[src/rtl/alu_sequencer_pkg.sv]
// Shared definitions for the ALU sequencer: opcode set, control width,
// FSM state encoding and latency-class selector.
package alu_sequencer_pkg;

  localparam int OPC_W  = 4;
  localparam int CTL_W  = 13;
  localparam int DATA_W = 32;
  localparam int RES_W  = 64;

  typedef enum logic [OPC_W-1:0] {
    OP_ADD  = 4'd0,
    OP_SUB  = 4'd1,
    OP_MUL  = 4'd2,
    OP_DIV  = 4'd3,
    OP_SHR  = 4'd4,
    OP_SHRA = 4'd5,
    OP_SHL  = 4'd6,
    OP_ROR  = 4'd7,
    OP_ROL  = 4'd8,
    OP_AND  = 4'd9,
    OP_OR   = 4'd10,
    OP_NEG  = 4'd11,
    OP_NOT  = 4'd12
  } opcode_e;

  typedef enum logic [1:0] {
    ST_IDLE = 2'd0,
    ST_EXEC = 2'd1,
    ST_DONE = 2'd2
  } state_e;

  // Which latency the EXEC counter is loaded with
  typedef enum logic [1:0] {
    LAT_ONE = 2'd0,
    LAT_MUL = 2'd1,
    LAT_DIV = 2'd2
  } lat_sel_e;

endpackage

[src/rtl/alu_sequencer_if.sv]
// Request/response and ALU-side signals of the sequencer.
// master = requester that also models the ALU; slave = the sequencer.
interface alu_sequencer_if;
  import alu_sequencer_pkg::*;

  logic              start;
  logic [OPC_W-1:0]  opcode;
  logic [DATA_W-1:0] a_in;
  logic [DATA_W-1:0] b_in;
  logic              ready;
  logic [DATA_W-1:0] op_a;
  logic [DATA_W-1:0] op_b;
  logic [CTL_W-1:0]  alu_ctl;
  logic [RES_W-1:0]  alu_out;
  logic [RES_W-1:0]  z_out;
  logic              done;
  logic              err;

  modport master (
    output start, opcode, a_in, b_in, alu_out,
    input  ready, op_a, op_b, alu_ctl, z_out, done, err
  );

  modport slave (
    input  start, opcode, a_in, b_in, alu_out,
    output ready, op_a, op_b, alu_ctl, z_out, done, err
  );

endinterface

[src/rtl/alu_sequencer_decode.sv]
// Combinational opcode decoder: one-hot ALU control, latency class and
// illegal-opcode flag.
module alu_op_decode
  import alu_sequencer_pkg::*;
(
  input  logic [OPC_W-1:0] opcode,
  output logic [CTL_W-1:0] ctl,
  output lat_sel_e         lat_sel,
  output logic             illegal
);

  // Decode opcode; codes beyond the last legal one produce no control bit
  always_comb begin
    ctl     = '0;
    lat_sel = LAT_ONE;
    illegal = 1'b0;
    if (opcode > OP_NOT) begin
      illegal = 1'b1;
    end else begin
      ctl = CTL_W'(1) << opcode;
    end
    case (opcode)
      OP_MUL:  lat_sel = LAT_MUL;
      OP_DIV:  lat_sel = LAT_DIV;
      default: lat_sel = LAT_ONE;
    endcase
  end

endmodule

[src/rtl/alu_sequencer.sv]
// Multi-cycle ALU sequencer: accepts one operation in IDLE, holds the
// one-hot ALU control for the operation's latency, captures the result
// and pulses done. Illegal opcodes and divide-by-zero skip straight to DONE
// with err set and the result register untouched.
module alu_sequencer
  import alu_sequencer_pkg::*;
#(
  parameter int MUL_LAT = 4,
  parameter int DIV_LAT = 32
) (
  input  logic        clock,
  input  logic        clear,
  alu_sequencer_if.slave bus
);

  localparam int LAT_MAX = (MUL_LAT > DIV_LAT) ? MUL_LAT : DIV_LAT;
  localparam int CNT_W   = $clog2(LAT_MAX + 1);

  state_e            state, state_nx;
  logic [OPC_W-1:0]  op_q;
  logic [CNT_W-1:0]  cnt;
  logic [DATA_W-1:0] op_a_q, op_b_q;
  logic [RES_W-1:0]  z_q;
  logic              err_q;

  logic [OPC_W-1:0]  dec_opc;
  logic [CTL_W-1:0]  dec_ctl;
  lat_sel_e          dec_lat;
  logic              dec_illegal;
  logic              accept;
  logic              reject;
  logic [CNT_W-1:0]  lat_load;

  // In IDLE the decoder looks at the incoming request; otherwise it drives
  // the control for the operation already latched.
  assign dec_opc = (state == ST_IDLE) ? bus.opcode : op_q;

  alu_op_decode u_dec (
    .opcode  (dec_opc),
    .ctl     (dec_ctl),
    .lat_sel (dec_lat),
    .illegal (dec_illegal)
  );

  assign accept = bus.start && (state == ST_IDLE);
  assign reject = dec_illegal || ((bus.opcode == OP_DIV) && (bus.b_in == '0));

  // Map latency class to the counter preload
  always_comb begin
    lat_load = CNT_W'(1);
    case (dec_lat)
      LAT_MUL: lat_load = CNT_W'(MUL_LAT);
      LAT_DIV: lat_load = CNT_W'(DIV_LAT);
      default: lat_load = CNT_W'(1);
    endcase
  end

  // FSM state register
  always_ff @(posedge clock) begin
    if (clear) state <= ST_IDLE;
    else       state <= state_nx;
  end

  // FSM next-state
  always_comb begin
    state_nx = state;
    case (state)
      ST_IDLE: if (accept) state_nx = reject ? ST_DONE : ST_EXEC;
      ST_EXEC: if (cnt == CNT_W'(1)) state_nx = ST_DONE;
      ST_DONE: state_nx = ST_IDLE;
      default: state_nx = ST_IDLE;
    endcase
  end

  // Operand/opcode latch, latency counter, result capture and error flag
  always_ff @(posedge clock) begin
    if (clear) begin
      op_q   <= '0;
      op_a_q <= '0;
      op_b_q <= '0;
      cnt    <= '0;
      z_q    <= '0;
      err_q  <= 1'b0;
    end else begin
      case (state)
        ST_IDLE: begin
          if (accept) begin
            op_q   <= bus.opcode;
            op_a_q <= bus.a_in;
            op_b_q <= bus.b_in;
            err_q  <= reject;
            cnt    <= reject ? '0 : lat_load;
          end
        end
        ST_EXEC: begin
          cnt <= cnt - CNT_W'(1);
          if (cnt == CNT_W'(1)) z_q <= bus.alu_out;
        end
        default: ;
      endcase
    end
  end

  assign bus.ready   = (state == ST_IDLE);
  assign bus.done    = (state == ST_DONE);
  assign bus.alu_ctl = (state == ST_EXEC) ? dec_ctl : '0;
  assign bus.op_a    = op_a_q;
  assign bus.op_b    = op_b_q;
  assign bus.z_out   = z_q;
  assign bus.err     = err_q;

endmodule

[src/flat_wrapper.sv]
// flat-port wrapper written by rule: the top's interface ports become plain ports
module alu_sequencer_flat import alu_sequencer_pkg::*;
#(
  parameter int MUL_LAT = 4,
  parameter int DIV_LAT = 32
)
  (clock, clear, bus_start, bus_opcode, bus_a_in, bus_b_in, bus_alu_out, bus_ready, bus_op_a, bus_op_b, bus_alu_ctl, bus_z_out, bus_done, bus_err);
  alu_sequencer_if bus_i ();
  input  logic clock;
  input  logic clear;
  input wire logic [$bits(bus_i.start)-1:0] bus_start;
  input wire logic [$bits(bus_i.opcode)-1:0] bus_opcode;
  input wire logic [$bits(bus_i.a_in)-1:0] bus_a_in;
  input wire logic [$bits(bus_i.b_in)-1:0] bus_b_in;
  input wire logic [$bits(bus_i.alu_out)-1:0] bus_alu_out;
  output wire logic [$bits(bus_i.ready)-1:0] bus_ready;
  output wire logic [$bits(bus_i.op_a)-1:0] bus_op_a;
  output wire logic [$bits(bus_i.op_b)-1:0] bus_op_b;
  output wire logic [$bits(bus_i.alu_ctl)-1:0] bus_alu_ctl;
  output wire logic [$bits(bus_i.z_out)-1:0] bus_z_out;
  output wire logic [$bits(bus_i.done)-1:0] bus_done;
  output wire logic [$bits(bus_i.err)-1:0] bus_err;
  assign bus_i.start = bus_start;
  assign bus_i.opcode = bus_opcode;
  assign bus_i.a_in = bus_a_in;
  assign bus_i.b_in = bus_b_in;
  assign bus_i.alu_out = bus_alu_out;
  assign bus_ready = bus_i.ready;
  assign bus_op_a = bus_i.op_a;
  assign bus_op_b = bus_i.op_b;
  assign bus_alu_ctl = bus_i.alu_ctl;
  assign bus_z_out = bus_i.z_out;
  assign bus_done = bus_i.done;
  assign bus_err = bus_i.err;
  alu_sequencer #(.MUL_LAT(MUL_LAT), .DIV_LAT(DIV_LAT)) u_core (.clock(clock), .clear(clear), .bus(bus_i));
endmodule
[config.mk]
export PLATFORM = asap7
export DESIGN_NAME = alu_sequencer_flat
export DESIGN_NICKNAME = d
export VERILOG_FILES = /design/src/rtl/alu_sequencer_pkg.sv /design/src/rtl/alu_sequencer_if.sv /design/src/rtl/alu_sequencer_decode.sv /design/src/rtl/alu_sequencer.sv /design/src/flat_wrapper.sv
export SDC_FILE = /design/constraint.sdc
export NUM_CORES = 1
export LEC_CHECK = 0
export ABC_CLOCK_PERIOD_IN_PS = 220
export BUFFER_PORTS_ARGS = -buffer_cell BUFx2_ASAP7_75t_R
export CAP_MARGIN = 40
export CORE_UTILIZATION = 50
export CORNER = BC
export DETAILED_ROUTE_END_ITERATION = 7
export PLACE_DENSITY = 0.85
export SLEW_MARGIN = 5
export SYNTH_ARGS = -nofsm -noshare
export SYNTH_HDL_FRONTEND = slang
export SYNTH_SLANG_ARGS = --single-unit
[constraint.sdc]
# times in ps, capacitances in fF
create_clock -name clock -period 220 [get_ports clock]
set_input_delay 22 -clock clock [delete_from_list [all_inputs] [get_ports clock]]
set_output_delay 22 -clock clock [all_outputs]
set_load 5 [all_outputs]
[asap7_excerpts/config.mk]
# Excerpt of asap7/config.mk
# A value set with ?= is a default, which the design's own settings replace.
export DONT_USE_CELLS          = *x1p*_ASAP7* *xp*_ASAP7*
export DONT_USE_CELLS          += SDF* ICG*
export MIN_ROUTING_LAYER       ?= M2
export MIN_CLK_ROUTING_LAYER   ?= M4
export MAX_ROUTING_LAYER       ?= M7
[asap7_excerpts/tech.lef]
# Excerpt of asap7/lef/asap7_tech_1x_201209.lef
LAYER M2
  TYPE ROUTING ;
  DIRECTION HORIZONTAL ;
  WIDTH 0.018 ;
  PITCH 0.045 0.036 ;
END M2
LAYER M3
  TYPE ROUTING ;
  DIRECTION VERTICAL ;
  PITCH 0.036 ;
  WIDTH 0.018 ;
END M3
LAYER M4
  TYPE ROUTING ;
  DIRECTION HORIZONTAL ;
  PITCH 0.048 ;
  WIDTH 0.024 ;
END M4
LAYER M5
  TYPE ROUTING ;
  DIRECTION VERTICAL ;
  PITCH 0.048 ;
  WIDTH 0.024 ;
END M5
LAYER M6
  TYPE ROUTING ;
  DIRECTION HORIZONTAL ;
  PITCH 0.064 ;
  WIDTH 0.032 ;
END M6
LAYER M7
  TYPE ROUTING ;
  DIRECTION VERTICAL ;
  PITCH 0.064 ;
  WIDTH 0.032 ;
  TYPE ROUTING ;
  DIRECTION VERTICAL ;
END M7
# Excerpt of asap7/lef/asap7sc7p5t_28_R_1x_220121a.lef
SITE asap7sc7p5t
  CLASS CORE ;
  SIZE 0.054 BY 0.270 ;
END asap7sc7p5t
[asap7_excerpts/setRC.tcl]
# Excerpt of asap7/setRC.tcl
# kohm/um and fF/um, for estimates until the routed wires are extracted.
set_layer_rc -layer M2 -resistance 4.62311E-02 -capacitance 1.84542E-01
set_layer_rc -layer M3 -resistance 3.63251E-02 -capacitance 1.53955E-01
set_layer_rc -layer M4 -resistance 2.03083E-02 -capacitance 1.89434E-01
set_layer_rc -layer M5 -resistance 1.93005E-02 -capacitance 1.71593E-01
set_layer_rc -layer M6 -resistance 1.18619E-02 -capacitance 1.76146E-01
set_layer_rc -layer M7 -resistance 1.25311E-02 -capacitance 1.47030E-01
set_wire_rc -signal -resistance 3.23151E-02 -capacitance 1.73323E-01
set_wire_rc -clock -resistance 5.13971E-02 -capacitance 1.44549E-01
[asap7_excerpts/cells.lib]
/* Excerpt of the cell library that the flow read, with its values unchanged. It holds, for a
   selection of cell families, the type with the most total area after synthesis of the first run.
   It also covers part of the worst setup path after layout of the first run. Delay tables are given
   for some arcs of that path, cut to the rows and columns near its slews and loads. Where several
   tables fit an arc's edges, the slowest sets its delay; tables that set no delay on this path are
   left out. Further tables are examples, with their first few index points only. Units and nominal
   conditions, the same in each file, are given once. Other cells, attributes and tables are
   omitted. */
/* asap7/lib/NLDM/asap7sc7p5t_AO_RVT_FF_nldm_211120.lib.gz */
library (asap7sc7p5t_AO_RVT_FF_nldm_211120) {
  delay_model : table_lookup;
  capacitive_load_unit (1,ff);
  leakage_power_unit : "1pW";
  time_unit : "1ps";
  voltage_unit : "1V";
  nom_temperature : 0;
  nom_voltage : 0.77;
  operating_conditions (PVT_0P77V_0C) {
    process : 1;
    temperature : 0;
    voltage : 0.77;
  }
  lu_table_template (delay_template_7x7_x1) {
    variable_1 : input_net_transition;
    variable_2 : total_output_net_capacitance;
  }
  cell (AO21x1_ASAP7_75t_R) {
    area : 0.08748;
    leakage_power () {
      value : 82.0151;
    }
    pin (Y) {
      direction : output;
      function : "(A1 * A2) + (B)";
    }
    pin (A1) {
      direction : input;
      capacitance : 0.620008;
    }
    pin (A2) {
      direction : input;
      capacitance : 0.634173;
    }
    pin (B) {
      direction : input;
      capacitance : 0.634463;
    }
  }
  cell (AO21x2_ASAP7_75t_R) {
    area : 0.10206;
    pin (Y) {
      direction : output;
      function : "(A1 * A2) + (B)";
      timing () {
        related_pin : "B";
        timing_sense : positive_unate;
        timing_type : combinational;
        when : "(!A1 * A2)";
        cell_rise (delay_template_7x7_x1) {
          index_1 ("5, 10, 20");
          index_2 ("2.88, 5.76");
          values ( \
            "14.0856, 18.1421", \
            "15.6574, 19.7166", \
            "18.2653, 22.3374" \
          );
        }
      }
    }
    pin (A1) {
      direction : input;
      capacitance : 0.619635;
    }
    pin (A2) {
      direction : input;
      capacitance : 0.635558;
    }
    pin (B) {
      direction : input;
      capacitance : 0.635811;
    }
  }
}
/* asap7/lib/NLDM/asap7sc7p5t_INVBUF_RVT_FF_nldm_220122.lib.gz */
library (asap7sc7p5t_INVBUF_RVT_FF_nldm_211120) {
  lu_table_template (delay_template_7x7_x1) {
    variable_1 : input_net_transition;
    variable_2 : total_output_net_capacitance;
  }
  cell (BUFx3_ASAP7_75t_R) {
    area : 0.08748;
    pin (Y) {
      direction : output;
      function : "A";
      timing () {
        related_pin : "A";
        timing_sense : positive_unate;
        timing_type : combinational;
        cell_rise (delay_template_7x7_x1) {
          index_1 ("5, 10, 20, 40");
          index_2 ("1.44, 2.88, 5.76, 11.52");
          values ( \
            "11.5991, 13.2707, 16.1685, 21.4832", \
            "13.1278, 14.7776, 17.6644, 22.9715", \
            "15.8255, 17.495, 20.3944, 25.6585", \
            "19.397, 21.1285, 24.0605, 29.4169" \
          );
        }
      }
    }
    pin (A) {
      direction : input;
      capacitance : 0.693513;
    }
  }
  cell (INVx1_ASAP7_75t_R) {
    area : 0.04374;
    leakage_power () {
      value : 32.6162;
    }
    pin (Y) {
      direction : output;
      function : "!A";
    }
    pin (A) {
      direction : input;
      capacitance : 0.683716;
    }
  }
}
/* asap7/lib/NLDM/asap7sc7p5t_OA_RVT_FF_nldm_211120.lib.gz */
library (asap7sc7p5t_OA_RVT_FF_nldm_211120) {
  power_lut_template (power_template_7x7_x1) {
    variable_1 : input_transition_time;
    variable_2 : total_output_net_capacitance;
  }
  cell (OA211x2_ASAP7_75t_R) {
    area : 0.11664;
    leakage_power () {
      value : 109.87;
    }
    pin (Y) {
      direction : output;
      function : "(A1 * B * C) + (A2 * B * C)";
      internal_power () {
        related_pin : "C";
        when : "(!A1 * A2 * B)";
        rise_power (power_template_7x7_x1) {
          index_1 ("5, 10, 20");
          index_2 ("1.44, 2.88");
          values ( \
            "0.241871, 0.248194", \
            "0.239628, 0.245737", \
            "0.236844, 0.242005" \
          );
        }
      }
    }
    pin (A1) {
      direction : input;
      capacitance : 0.541166;
    }
    pin (A2) {
      direction : input;
      capacitance : 0.570419;
    }
    pin (B) {
      direction : input;
      capacitance : 0.437017;
    }
    pin (C) {
      direction : input;
      capacitance : 0.447261;
    }
  }
}
/* asap7/lib/NLDM/asap7sc7p5t_SIMPLE_RVT_FF_nldm_211120.lib.gz */
library (asap7sc7p5t_SIMPLE_RVT_FF_nldm_250407) {
  lu_table_template (delay_template_7x7) {
    variable_1 : input_net_transition;
    variable_2 : total_output_net_capacitance;
  }
  cell (AND3x1_ASAP7_75t_R) {
    area : 0.08748;
    pin (Y) {
      direction : output;
      function : "(A * B * C)";
      timing () {
        related_pin : "C";
        timing_sense : positive_unate;
        timing_type : combinational;
        cell_rise (delay_template_7x7) {
          index_1 ("5, 10");
          index_2 ("0.72, 1.44");
          values ( \
            "17.1344, 19.7394", \
            "17.804, 20.4043" \
          );
        }
      }
    }
    pin (A) {
      direction : input;
      capacitance : 0.653322;
    }
    pin (B) {
      direction : input;
      capacitance : 0.612447;
    }
    pin (C) {
      direction : input;
      capacitance : 0.645417;
    }
  }
}
/* asap7/lib/NLDM/asap7sc7p5t_SEQ_RVT_FF_nldm_220123.lib */
library (asap7sc7p5t_SEQ_RVT_FF_nldm_220123) {
  lu_table_template (delay_template_7x7) {
    variable_1 : input_net_transition;
    variable_2 : total_output_net_capacitance;
  }
  power_lut_template (passive_power_template_7x1) {
    variable_1 : input_transition_time;
  }
  cell (DFFHQNx1_ASAP7_75t_R) {
    area : 0.2916;
    leakage_power () {
      value : 150.698;
    }
    pin (QN) {
      direction : output;
      function : "IQN";
    }
    pin (CLK) {
      direction : input;
      capacitance : 0.52201;
      internal_power () {
        when : "(!D * !QN)";
        fall_power (passive_power_template_7x1) {
          index_1 ("5, 10");
          values ( \
            "0.729938, 0.724046" \
          );
        }
      }
    }
    pin (D) {
      direction : input;
      capacitance : 0.62135;
    }
    ff (IQN,IQNN) {
      clocked_on : "CLK";
      next_state : "!D";
    }
  }
  cell (DFFHQNx2_ASAP7_75t_R) {
    area : 0.30618;
    pin (QN) {
      direction : output;
      function : "IQN";
      timing () {
        related_pin : "CLK";
        timing_sense : non_unate;
        timing_type : rising_edge;
        cell_fall (delay_template_7x7) {
          index_1 ("10, 20, 40");
          index_2 ("2.88, 5.76, 11.52");
          values ( \
            "45.5373, 52.0612, 61.8517", \
            "48.2708, 54.794, 64.5851", \
            "52.2227, 58.7419, 68.5314" \
          );
        }
      }
    }
    pin (CLK) {
      direction : input;
      capacitance : 0.521959;
    }
    pin (D) {
      direction : input;
      capacitance : 0.621553;
    }
    ff (IQN,IQNN) {
      clocked_on : "CLK";
      next_state : "!D";
    }
  }
}
======== Word level (Yosys, flattened, before mapping) ========
Cells that the tools add are included.
storage, ports and cells
  register bits after elaboration ......... 141
  input bits .............................. 135
  logic and storage cells ................. 43
operators by class
  add/sub/neg operators ................... 1
  $lt $le $gt $ge ......................... 1
  equal/unequal tests ..................... 10
  shift operators ......................... 1
  multiplexer cells ....................... 13
  reductions and logical operators ........ 10
operator list
  operator                                                                 count
  32-bit logical NOT                                                       1
  13-bit two-way mux                                                       2
  6-bit case mux with 2 select lines                                       2
  1-bit by 4-bit << shifter with 13-bit output, first input constant       1
  4-bit by 2-bit == test with 1-bit output, second input constant          3
  6-bit two-way mux                                                        2
  2-bit case mux with 2 select lines                                       2
  2-bit AND reduction                                                      4
  6-bit by 1-bit == test with 1-bit output, second input constant          1
  2-bit two-way mux                                                        3
  6-bit by 1-bit subtractor with 6-bit output, second input constant       1
  2-bit by 1-bit == test with 1-bit output, second input constant          2
  2-bit == test, second input constant                                     2
  4-bit greater-than comparator, second input constant                     1
  4-bit two-way mux                                                        1
  2-bit by 1-bit inequality test with 1-bit output, second input constant  2
  1-bit logical AND                                                        2
  2-bit logical NOT                                                        1
  2-bit nonzero test                                                       1
  1-bit logical OR                                                         1
  1-bit two-way mux                                                        1

======== Logic depth before layout (Yosys ltp) ========
Gate-level depths: netlist of the first run.
  word-level depth ........................ 9
  depth in mapped cells ................... 8

======== Cells and area by module ========
From an unflattened synthesis of the first run, not the netlist that was laid out.
second synthesis, totals
  cells, all modules ...................... 704
  area, all modules ....................... 88.982 um2
by module, submodules not included
  module         times used  cells an instance  area each (um2)  seq. area each (um2)
  alu_sequencer  1           678                86.226           41.116
  alu_op_decode  1           26                 2.756            0.000

======== Worst setup path before layout of the first run ========
No wires, ideal clock.
  path kind ............................... register to output
  start ................................... register u_core.state[0]
  end ..................................... output port bus_alu_ctl[11]
  arrival ................................. 178.8 ps
  data required time ...................... 198.0 ps
  slack ................................... 19.2 ps
  cell stages (with the launch flop) ...... 7
  buffers on the path ..................... 2
  cells stage by stage .................... DFFHQNx1 INVx2 AND2x2 BUFx2 BUFx2 AND3x1 AND2x2
between the ends
  word-level cells in the longest chain between the ends .. 5
  elaborated cells on any way between the ends .. 7
RTL lines
  what                                                                                           line                                                    RTL
  start: declaration                                                                             alu_sequencer.sv:19                                     state_e state, state_nx;
  start signal: assignment                                                                       alu_sequencer.sv:61                                     else state <= state_nx;
  2-bit logical NOT                                                                              alu_sequencer.sv:36                                     assign dec_opc = (state == ST_IDLE) ? bus.opcode : op_q;
  4-bit two-way mux                                                                              alu_sequencer.sv:36
  4-bit greater-than comparator or 1-bit by 4-bit << shifter with 13-bit output (tied branches)  alu_sequencer_decode.sv:17, alu_sequencer_decode.sv:20
  13-bit two-way mux                                                                             alu_sequencer_decode.sv:17                              if (opcode > OP_NOT) begin
  13-bit two-way mux *                                                                           alu_sequencer.sv:106                                    assign bus.alu_ctl = (state == ST_EXEC) ? dec_ctl : '0;
  end: declaration                                                                               flat_wrapper.sv:19                                      output wire logic [$bits(bus_i.alu_ctl)-1:0] bus_alu_ctl;
Mark *: on every way between the ends. The rest lies on a longest branch, timed or not.

======== Final worst setup path of the first run ========
  start ................................... register u_core.state[0]
  end ..................................... output port bus_alu_ctl[0]
Same word-level chain as after synthesis.

======== Cells and area after synthesis of the first run, for the excerpt's cell types ========
cells by type
  cell                           count  area (um2)
  DFFHQNx1                       141    41.116
  OA211x2                        135    15.746
  AO21x1                         71     6.211
  INVx1                          137    5.992
  AND3x1                         7      0.612
  BUFx3                          7      0.612
  types not in the excerpt (22)  188    17.102
  total                          686    87.393

======== Slew, load and delay along the final worst setup path of the first run ========
With extracted wires. A load is pins plus wire; the timer also models wire resistance, so a delay can differ from the table's value at that load.
launch
  path kind ............................... register to output
  clock arrival at the launching flip-flop .. 60.6 ps
arc by arc
  cell      arc        transitions   wire delay to the input (ps)  slew at the input (ps)  output load (fF)  arc delay (ps)
  DFFHQNx2  CLK -> QN  rise -> fall  0.0                           11.5                    3.70              47.7
  NAND2x2   A -> Y     fall -> rise  0.3                           23.7                    4.47              17.7
  BUFx3     A -> Y     rise -> rise  0.5                           22.0                    1.90              16.6
  AND3x1    C -> Y     rise -> rise  0.4                           7.8                     1.01              18.5
  AO21x2    B -> Y     rise -> rise  0.2                           11.3                    4.28              17.5
  AND4x1    D -> Y     rise -> rise  0.9                           17.9                    1.18              24.8
  BUFx3     A -> Y     rise -> rise  0.2                           13.9                    5.94              18.1
at the end point
  arrival ................................. 225.7 ps
  data required time ...................... 198.0 ps
  slack ................................... -27.7 ps

==> results.sh, run 1 <==
export IMPL_status="complete, but fails checks"
export IMPL_violated_checks="setup timing"
export IMPL_max_slew_margin_rel=0.655
export IMPL_grt_setup_unrepaired="yes"
export IMPL_clock_fmax_ghz=4.04
export IMPL_worstPathArrival_ps=226
export IMPL_dr_vias_cell=6.73
export IMPL_slew_violations=0
export IMPL_worstSetupEndpointType="output port"
export IMPL_globalRouteOverflowTotal=0
export IMPL_max_cap_violations=0
export IMPL_reg2reg_depth=7
export IMPL_fp_row_count=48
export IMPL_dieHeight_um=15.2
export IMPL_gr_usage_all_layers=0.130
export IMPL_core_um2=171
export IMPL_antenna_diode_count=0
export IMPL_power_per_cell_area_nw_per_um2=27300
export IMPL_die_outline_width_um=15.2
export IMPL_worstSkewPairLatency_ps=61
export IMPL_clock_path_buffers=2
export IMPL_grt_max_degree=80
export IMPL_power_leakage_nw=90.3
export IMPL_synthesis_area_um2=87.4
export IMPL_layout_setup_ws_ps=-27.7
export IMPL_finalSetupTns_ps=-264
export IMPL_firstDrtPassIters=4
export IMPL_final_critical_delay_including_setup_and_external_delays_ps=248
export IMPL_design_die_area_um2=232
export IMPL_yosys_top_cells_count="DFFHQNx1 (141), INVx1 (137), OA211x2 (135)"
export IMPL_drt_iter0_drc=258
export IMPL_whs_path_depth=3
export IMPL_holdCritPathClass="primary input to register"
export IMPL_critical_path_class="register to output port"
export IMPL_finalHoldViolCount=0
export IMPL_detail_route_drc_violations=0
export IMPL_critical_path_reg2reg_startpoint="u_core.state[0]"
export IMPL_tritoncts="done"
export IMPL_tritoncts_num_buffers=17
export IMPL_fin_nets=1356
export IMPL_start_point_of_the_worst_hold_path="bus_opcode[0]"
export IMPL_grt_pass1_vias=8068
export IMPL_place_detailed_instances=1020
export IMPL_i_o_buffers=278
export IMPL_reg2reg_setup_slack_ps=8
export IMPL_initial_core_util=0.512
export IMPL_critical_path_max_fanout=5
export IMPL_avgRoutedWirePerCell_um=2.08
export IMPL_yosys_cell_types_count=28
export IMPL_synthMostInstantiatedCell="DFFHQNx1"
export IMPL_htree_levels=4
export IMPL_post_layout_nonfiller_instances=1329
export IMPL_grt_first_pass_wirelength_um=3910
export IMPL_max_slew_worst_pin_slew_ps=110
export IMPL_holdPathEnd="u_core.op_q[0]"
export IMPL_holdWs_ps=3.54
export IMPL_synthFlopType="DFFHQNx1"
export IMPL_number_of_nets_produced_by_synthesis=821
export IMPL_power_ir_vdd_worst_mv=10.7
export IMPL_vias=8941
export IMPL_ant_nets=0
export IMPL_async_flop_share=0
export IMPL_timing_final_setup_violations=12
export IMPL_worst_ep_required_time_ps=198
export IMPL_layout_area_overhead_vs_synth_pct=55.0
export IMPL_worst_r2r_endpoint="u_core.bus.op_a[30]"
export IMPL_layout_drive_gt1_share=0.669
export IMPL_clock_skew_final_ps=3.30
export IMPL_ys_ff_latch=141
export IMPL_hpwlAfterDp_um=1540
export IMPL_synth_seq_area_share=0.470
export IMPL_synth_top_cells_by_area="DFFHQNx1 (47%), OA211x2 (18%), AO21x1 (7.1%)"
export IMPL_cp_start_kind="register"
export IMPL_synthesis_instances=686
export IMPL_finalCritPeriodShare=1.13
export IMPL_ios=279
export IMPL_drt_wl_total_um=2770
export IMPL_synth_largest_type_area_fraction=0.470
export IMPL_clkSlewWorstSetupHoldPaths_ps=12
export IMPL_clkSinkCount=141
export IMPL_synth_avg_cell_area_um2=0.127
export IMPL_yosys_warnings=1
export IMPL_cts_root_buffer_cell="BUFx4"
export IMPL_gpl_final_weighted_congestion=0.571
export IMPL_netlist_top_cell_by_area="DFFHQNx1"
## critical path, stage by stage, from the launching register on
cell      delay, ps
DFFHQNx2         48
NAND2x2          18
BUFx3            17
AND3x1           18
AO21x2           18
AND4x1           25
BUFx3            18
## area by class of cell
class | count | area, µm²
repair buffers | 570 | 42.8
flip-flops and latches | 141 | 41.1
multi-input cells | 352 | 36.4
fillers | 623 | 35.3
inverters | 139 | 6.18
clock buffers | 26 | 5.76
well taps | 96 | 2.80
clock inverters | 5 | 0.394
## cell families (layout without fill, tap and decap cells)
group,count (synthesis),after routing,share of synthesized area
AO/OA/AOI/OAI,221,221,0.273
buffers and inverters,193,740,0.118
flip-flops,141,141,0.470
AND/OR/NAND/NOR,129,129,0.135
XOR/XNOR,2,2,0.00367
## per-layer routing
metal  part of all wire  wire length [µm]  up-vias  global-route usage
M7                    0                 0        -                   0
M6                    0                 0        0                   0
M5                0.048               134        0              0.0404
M4                 0.15               418      170              0.0656
M3                 0.49              1370      842               0.264
M2                 0.31               848     4553               0.266
M1                    -                 -     3376                   -
## worst max path at each step
stage	startpoint	endpoint	cells past startpoint
detailed placement	u_core.state[0]	u_core.bus.z_out[8]	5
CTS	u_core.state[0]	bus_alu_ctl[8]	7
global placement	u_core.state[0]	u_core.bus.z_out[3]	5
floorplan	u_core.state[0]	bus_alu_ctl[11]	6
finish	u_core.state[0]	bus_alu_ctl[0]	6
global route	u_core.state[0]	bus_alu_ctl[0]	6
## through the flow
stage / worst slack (ps) / instance area [µm²] / power (mW) / utilization
5_1_grt: -31.4 / 135 / 3.76 / 0.793
3_3_place_gp: 22.4 / 108 / 2.38 / 0.632
6_report: -27.7 / 135 / 3.69 / 0.793
3_5_place_dp: 18.1 / 108 / 2.39 / 0.632
4_1_cts: -20.1 / 131 / 3.64 / 0.768
2_1_floorplan: 19.2 / 87.4 / 2.16 / -
## registers in the layout, indices dropped and copies added (netlist names)
register / flops
u_core.bus.op_a: 32
u_core.op_q: 4
u_core.state: 2
u_core.bus.z_out: 64
u_core.cnt: 6
u_core.bus.err: 1
u_core.bus.op_b: 32
## cell usage in the layout (no fill, tap or decap), types with 3 or more instances in the layout
cell,Yosys,layout
INVx3,0,4
BUFx12,0,4
AO21x1,71,70
NOR2x1,5,5
OR4x1,7,7
INVx1,137,136
AND2x2,8,4
OA211x2,135,135
OR5x1,3,3
BUFx6f,2,12
NAND2x1,9,8
BUFx3,7,26
BUFx2,45,534
BUFx10,0,16
DFFHQNx1,141,140
OR2x2,68,68
BUFx24,0,3
AND4x1,14,14
OR3x1,6,6
AND2x4,0,4
AND3x1,7,6
AOI21x1,6,6
## power breakdown
group / internal, mW / switching (mW) / total, mW
Combinational: 0.625 / 0.676 / 1.30
Clock: 0.754 / 0.401 / 1.16
Sequential: 1.19 / 0.0523 / 1.24
Total: 2.56 / 1.13 / 3.69
## timing repair
action / CTS / global route
endpoints found under the hold margin: 139 / 28
hold buffers: 213 / 53
resized for setup: 27 / 6
setup buffers: 10 / 2
pin swaps: 5 / 5
endpoints found under the setup margin: 12 / 12
Power figures use the tool's default switching activity.
==> inputs of run 2 (changes only) <==
Settings changed: ABC_AREA from default to 1, CORE_UTILIZATION 50 to 51, PLACE_DENSITY 0.85 to 0.86, TNS_END_PERCENT from default to 100.
==> results.sh, run 2 <==
export IMPL_status="complete, but fails checks"
export IMPL_violated_checks="setup timing"
export IMPL_synth_top_cells_by_area="DFFHQNx1 (44%), OA21x2 (22%), AOI21x1 (10%)"
export IMPL_synthesis_instances=721
export IMPL_grt_first_pass_wirelength_um=4100
export IMPL_async_flop_share=0
export IMPL_ys_ff_latch=141
export IMPL_grt_pass1_vias=8298
export IMPL_layout_drive_gt1_share=0.686
export IMPL_p_sw_mw=1.12
export IMPL_finish_instance_area_um2=150
export IMPL_clock_path_buffers=2
export IMPL_cp_start_kind="register"
export IMPL_vias=9636
export IMPL_synth_seq_area_share=0.444
export IMPL_tritoncts_num_buffers=17
export IMPL_antenna_diode_count=0
export IMPL_worst_ep_required_time_ps=198
export IMPL_holdWs_ps=1.37
export IMPL_timing_final_setup_violations=48
export IMPL_clock_fmax_ghz=4.00
export IMPL_layout_setup_ws_ps=-30.1
export IMPL_die_outline_width_um=15.5
export IMPL_dieHeight_um=15.5
export IMPL_hpwlAfterDp_um=1570
export IMPL_power_per_cell_area_nw_per_um2=24000
export IMPL_yosys_warnings=1
export IMPL_ant_nets=0
export IMPL_final_fill_count=598
export IMPL_critical_path_reg2reg_startpoint="u_core.state[0]"
export IMPL_critical_path_class="register to output port"
export IMPL_worstSetupEndpointType="output port"
export IMPL_power_ir_vdd_worst_mv=9.02
export IMPL_synth_avg_cell_area_um2=0.128
export IMPL_yosys_top_cells_count="OA21x2 (200), INVx1 (150), DFFHQNx1 (141)"
export IMPL_area_after_detailed_placement_um2=113
export IMPL_drt_iter0_drc=236
export IMPL_grt_max_degree=71
export IMPL_synthMostInstantiatedCell="OA21x2"
export IMPL_slew_violations=0
export IMPL_initial_core_util=0.522
export IMPL_layout_area_overhead_vs_synth_pct=62.0
export IMPL_multi_input_comb_area_um2=40.7
export IMPL_i_o_buffers=278
export IMPL_firstDrtPassIters=4
export IMPL_layout_common_cells="BUFx2 (651), OA21x2 (200), INVx1 (143)"
export IMPL_synth_largest_type_area_fraction=0.444
export IMPL_final_common_cell="BUFx2"
export IMPL_fp_row_count=49
export IMPL_clkSinkCount=141
export IMPL_fin_nets=1522
export IMPL_gpl_final_weighted_congestion=0.571
export IMPL_yosys_cell_types_count=28
export IMPL_power_frac_seq=0.337
export IMPL_grt_setup_unrepaired="yes"
export IMPL_tritoncts="done"
export IMPL_dr_vias_cell=6.43
export IMPL_worstPathArrival_ps=228
export IMPL_netlist_top_cell_by_area="DFFHQNx1"
export IMPL_max_cap_violations=0
export IMPL_reg2reg_setup_slack_ps=-17
export IMPL_drt_wl_total_um=3270
export IMPL_worstSkewPairLatency_ps=64
export IMPL_post_route_util=0.846
export IMPL_synthFlopType="DFFHQNx1"
export IMPL_holdPathEnd="u_core.bus.op_b[16]"
export IMPL_synthesis_area_um2=92.5
export IMPL_design_die_area_um2=239
export IMPL_finalHoldViolCount=0
export IMPL_max_slew_worst_pin_slew_ps=152
export IMPL_sequential_cell_area_um2=41.1
export IMPL_start_point_of_the_worst_hold_path="bus_b_in[16]"
export IMPL_number_of_nets_produced_by_synthesis=856
export IMPL_finalCritPeriodShare=1.14
export IMPL_reg2reg_depth=9
export IMPL_gr_usage_all_layers=0.133
export IMPL_power_leakage_nw=96.1
export IMPL_pwr_share_clk=0.331
export IMPL_clkSlewWorstSetupHoldPaths_ps=12
export IMPL_avgRoutedWirePerCell_um=2.19
export IMPL_clock_skew_final_ps=6.22
export IMPL_power_internal_mw=2.47
export IMPL_p_sw_frac=0.312
export IMPL_core_um2=177
export IMPL_final_critical_delay_including_setup_and_external_delays_ps=250
export IMPL_cts_root_buffer_cell="BUFx4"
export IMPL_share_comb_of_total_power=0.332
export IMPL_report_power_total_mw=3.60
export IMPL_detail_route_drc_violations=0
export IMPL_holdCritPathClass="primary input to register"
export IMPL_place_ws_ps=14.7
export IMPL_critical_path_max_fanout=5
export IMPL_whs_path_depth=4
export IMPL_globalRouteOverflowTotal=0
export IMPL_largest_register_ff_count=64
export IMPL_ios=279
export IMPL_worst_r2r_endpoint="u_core.bus.op_b[30]"
export IMPL_max_slew_margin_rel=0.524
export IMPL_htree_levels=4
==> run 2: changes by cell type after synthesis, sizes merged, moves of 16 or more <==
cell   change
AO21      -62
OA21     +198
NOR2      +32
OA211    -134
OR2       -67
NAND2     +16
AOI21     +73
==> run 2: worst max-delay path by stage <==
stage                     from  slack [ps]  cells past startpoint             end
4_1_cts        u_core.state[0]         -21                      7  bus_alu_ctl[3]
3_5_place_dp   u_core.state[0]          15                      8  bus_alu_ctl[0]
3_3_place_gp   u_core.state[0]          16                      8  bus_alu_ctl[0]
6_report       u_core.state[0]         -30                      7  bus_alu_ctl[9]
5_1_grt        u_core.state[0]         -33                      7  bus_alu_ctl[9]
2_1_floorplan  u_core.state[1]          27                      7  bus_alu_ctl[0]
==> run 2: cell families (layout without fill, tap and decap cells) <==
| logic type | count (synthesis) | count (layout) | share of synthesized area |
|---|---|---|---|
| AOI/OAI and AO/OA | 289 | 289 | 0.330 |
| buffers and inverters | 200 | 879 | 0.122 |
| DFF | 141 | 141 | 0.444 |
| and+or+nand+nor | 90 | 90 | 0.102 |
| xor gates and xnor gates | 1 | 1 | 0.00173 |
==> run 2: area by class of cell <==
cell class | count | share of cell area
tap | 98 | 0.0191
multi-input combinational | 380 | 0.271
timing repair buffer | 694 | 0.346
inverter | 153 | 0.0457
clock buffer | 25 | 0.0379
clock inverter | 7 | 0.00574
sequential | 141 | 0.274
==> run 2: power groups by stage <==
stage | clock network [mW] | logic, mW | registers (mW)
after floorplan | 0 | 0.707 | 1.23
after global placement | 0 | 0.904 | 1.23
after detailed placement | 0 | 0.910 | 1.24
after CTS | 1.19 | 1.06 | 1.21
after global routing | 1.23 | 1.23 | 1.22
final | 1.19 | 1.19 | 1.21
==> run 2: worst max-delay path: stages (launching register included) <==
cell and delay, ps:
DFFHQNx1 44, BUFx6f 20, AOI21x1 15, AOI21x1 21
BUFx3 21, NAND2x2 10, NOR2x1 11, BUFx3 19
==> run 2: metal layers <==
layer	global-route usage	routed length (µm)	up-vias
M4	0.0686	389	167
M3	0.278	1740	818
M1	-	-	3627
M2	0.260	968	5024
M5	0.0435	176	0
M7	0	0	-
M6	0	0	0
==> run 2: metrics by stage <==
stage                     std cells  setup TNS [ps]
after floorplan                 721               0
final                          1498            -589
after CTS                      1330            -246
after detailed placement       1065               0
after global routing           1498            -383
after global placement         1065               0
==> run 2: repair_timing <==
action | CTS | global route
hold buffers | 222 | 163
setup buffers | 10 | 5
hold endpoints to repair | 132 | 58
gates resized for setup | 31 | 3
cloned | 1 | 0
endpoints found under the setup margin | 13 | 18
pin swaps | 14 | 8
==> inputs of run 3 (changes only) <==
--- a/config.mk
+++ b/config.mk
@@ -14,2 +14,3 @@
 export DETAILED_ROUTE_END_ITERATION = 7
+export HOLD_SLACK_MARGIN = 5.0
 export PLACE_DENSITY = 0.86
==> constraint.sdc (replaced) <==
# times in ps, capacitances in fF
create_clock -name clock -period 220 [get_ports clock]
set_input_delay 11 -clock clock [delete_from_list [all_inputs] [get_ports clock]]
set_output_delay 11 -clock clock [all_outputs]
set_load 5 [all_outputs]
==> results.sh, run 3 (synthesized netlist as in run 2, its figures left out) <==
export IMPL_routedLengthm2_um=1030
export IMPL_dr_vias_cell=6.59
export IMPL_hpwlAfterDp_um=1580
export IMPL_clock_fmax_ghz=4.23
export IMPL_timing_final_setup_violations=50
export IMPL_tritoncts="done"
export IMPL_holdCritPathClass="primary input to register"
export IMPL_timing_critical_path_from="u_core.state[0]"
export IMPL_grt_first_pass_wirelength_um=4060
export IMPL_largest_register_ff_count=64
export IMPL_finalHoldViolCount=0
export IMPL_core_um2=177
export IMPL_gpl_final_weighted_congestion=0.577
export IMPL_cts_root_buffer_cell="BUFx4"
export IMPL_max_slew_margin_rel=0.513
export IMPL_post_layout_nonfiller_instances=1599
export IMPL_clkSinkCount=141
export IMPL_clock_path_buffers=2
export IMPL_clkSlewWorstSetupHoldPaths_ps=12
export IMPL_finalCritPeriodShare=1.08
export IMPL_power_per_cell_area_nw_per_um2=23300
export IMPL_vias=10542
export IMPL_critical_path_class="register to output port"
export IMPL_avgRoutedWirePerCell_um=2.32
export IMPL_ios=279
export IMPL_die_outline_width_um=15.5
export IMPL_tritoncts_num_buffers=17
export IMPL_firstDrtPassIters=4
export IMPL_final_fill_count=535
export IMPL_grt_max_degree=72
export IMPL_fp_row_count=49
export IMPL_worstPathArrival_ps=226
export IMPL_grt_setup_unrepaired="yes"
export IMPL_critical_path_max_fanout=6
export IMPL_htree_levels=4
export IMPL_cp_start_kind="register"
export IMPL_i_o_buffers=278
export IMPL_worst_ep_required_time_ps=209
export IMPL_top_layer_used="M5"
export IMPL_violated_checks="setup timing"
export IMPL_ant_nets=0
export IMPL_drt_iter0_drc=186
export IMPL_holdWs_ps=0.619
export IMPL_design_die_area_um2=239
export IMPL_layout_area_overhead_vs_synth_pct=69.8
export IMPL_power_ir_vdd_worst_mv=9.19
export IMPL_antenna_diode_count=0
export IMPL_layout_drive_gt1_share=0.706
export IMPL_final_common_cell="BUFx2"
export IMPL_detail_route_drc_violations=0
export IMPL_place_ws_ps=26.6
export IMPL_final_critical_delay_including_setup_and_external_delays_ps=237
export IMPL_critical_path_reg2reg_startpoint="u_core.state[0]"
export IMPL_detailroute_wirelength_m4_um=457
export IMPL_grt_pass1_vias=8451
export IMPL_fin_nets=1623
export IMPL_layout_common_cells="BUFx2 (756), OA21x2 (200), INVx1 (144)"
export IMPL_worstSkewPairLatency_ps=62
export IMPL_start_point_of_the_worst_hold_path="bus_alu_out[63]"
export IMPL_layout_setup_ws_ps=-16.7
export IMPL_worstSetupEndpointType="output port"
export IMPL_initial_core_util=0.522
export IMPL_slew_violations=0
export IMPL_max_cap_violations=0
export IMPL_status="complete, but fails checks"
export IMPL_drt_wl_total_um=3710
export IMPL_clock_skew_final_ps=3.71
export IMPL_max_slew_worst_pin_slew_ps=156
export IMPL_dieHeight_um=15.5
export IMPL_gr_usage_all_layers=0.131
export IMPL_m3_wire_len_um=1900
export IMPL_report_power_total_mw=3.67
export IMPL_place_detailed_instances=1066
export IMPL_power_leakage_nw=100
export IMPL_globalRouteOverflowTotal=0
==> run 3: cell types whose count changed in the layout (fill, tap and decap cells not counted) <==
cell     change
BUFx10       -1
BUFx12       -2
BUFx2      +105
BUFx24       +1
BUFx3        -3
BUFx4f       -1
BUFx6f       +1
BUFx8        +1
INVx1        +1
INVx2        -1
NAND3x1      +1
NAND3x2      -1
==> run 3: worst paths after layout <==
kind | endpoint | slack (ps) | cells past startpoint
worst min-delay path | u_core.bus.z_out[63] | 0.6 | 5
worst max register to register | u_core.bus.op_b[24] | -16 | 8
worst max-delay path | bus_alu_ctl[5] | -17 | 8
worst min register to register | u_core.cnt[5] | 53 | 2
==> run 3: layout make-up <==
type	instances	area (µm²)	area share
inverter	153	6.84	0.0435
tap	98	2.86	0.0182
timing repair buffer	795	59.2	0.377
clock buffer	25	5.73	0.0365
sequential	141	41.1	0.262
clock inverter	7	0.860	0.00547
multi-input combinational	380	40.5	0.258
==> run 3: per-stage QoR <==
| stage | cell area, µm² | TNS (ps) | utilization |
|---|---|---|---|
| detailed placement | 113 | 0 | 0.639 |
| CTS | 137 | -143 | 0.775 |
| global route | 157 | -779 | 0.887 |
| global placement | 113 | 0 | 0.639 |
| finish | 157 | -407 | 0.887 |
| floorplan | 92.5 | 0 | - |
==> run 3: report_power, final <==
group / internal [mW] / switching [mW] / total, mW / leakage, nW
logic: 0.598 / 0.648 / 1.25 / 71.5
registers: 1.15 / 0.0673 / 1.21 / 22.9
clock network: 0.764 / 0.440 / 1.20 / 6.08
==> run 3: critical path, cell delays in order (launching register included) <==
cell	delay [ps]
DFFHQNx1	45
BUFx6f	21
AOI21x1	14
INVx2	9
NAND2x2	17
NOR2x2	14
INVx2	10
NOR2x1	9
BUFx3	19
==> run 3: what timing repair did <==
action | CTS | global route
pin swaps | 11 | 7
endpoints found under the hold margin | 138 | 138
endpoints found under the setup margin | 13 | 43
setup buffers | 7 | 4
hold buffers | 222 | 267
gates resized for setup | 29 | 2
gates cloned | 1 | 0
==> run 3: per-layer routing <==
layer / GRT usage / vias up
M4: 0.0650 / 262
M2: 0.253 / 5428
M7: 0 / -
M3: 0.261 / 1022
M1: - / 3830
M6: 0 / 0
M5: 0.0627 / 0
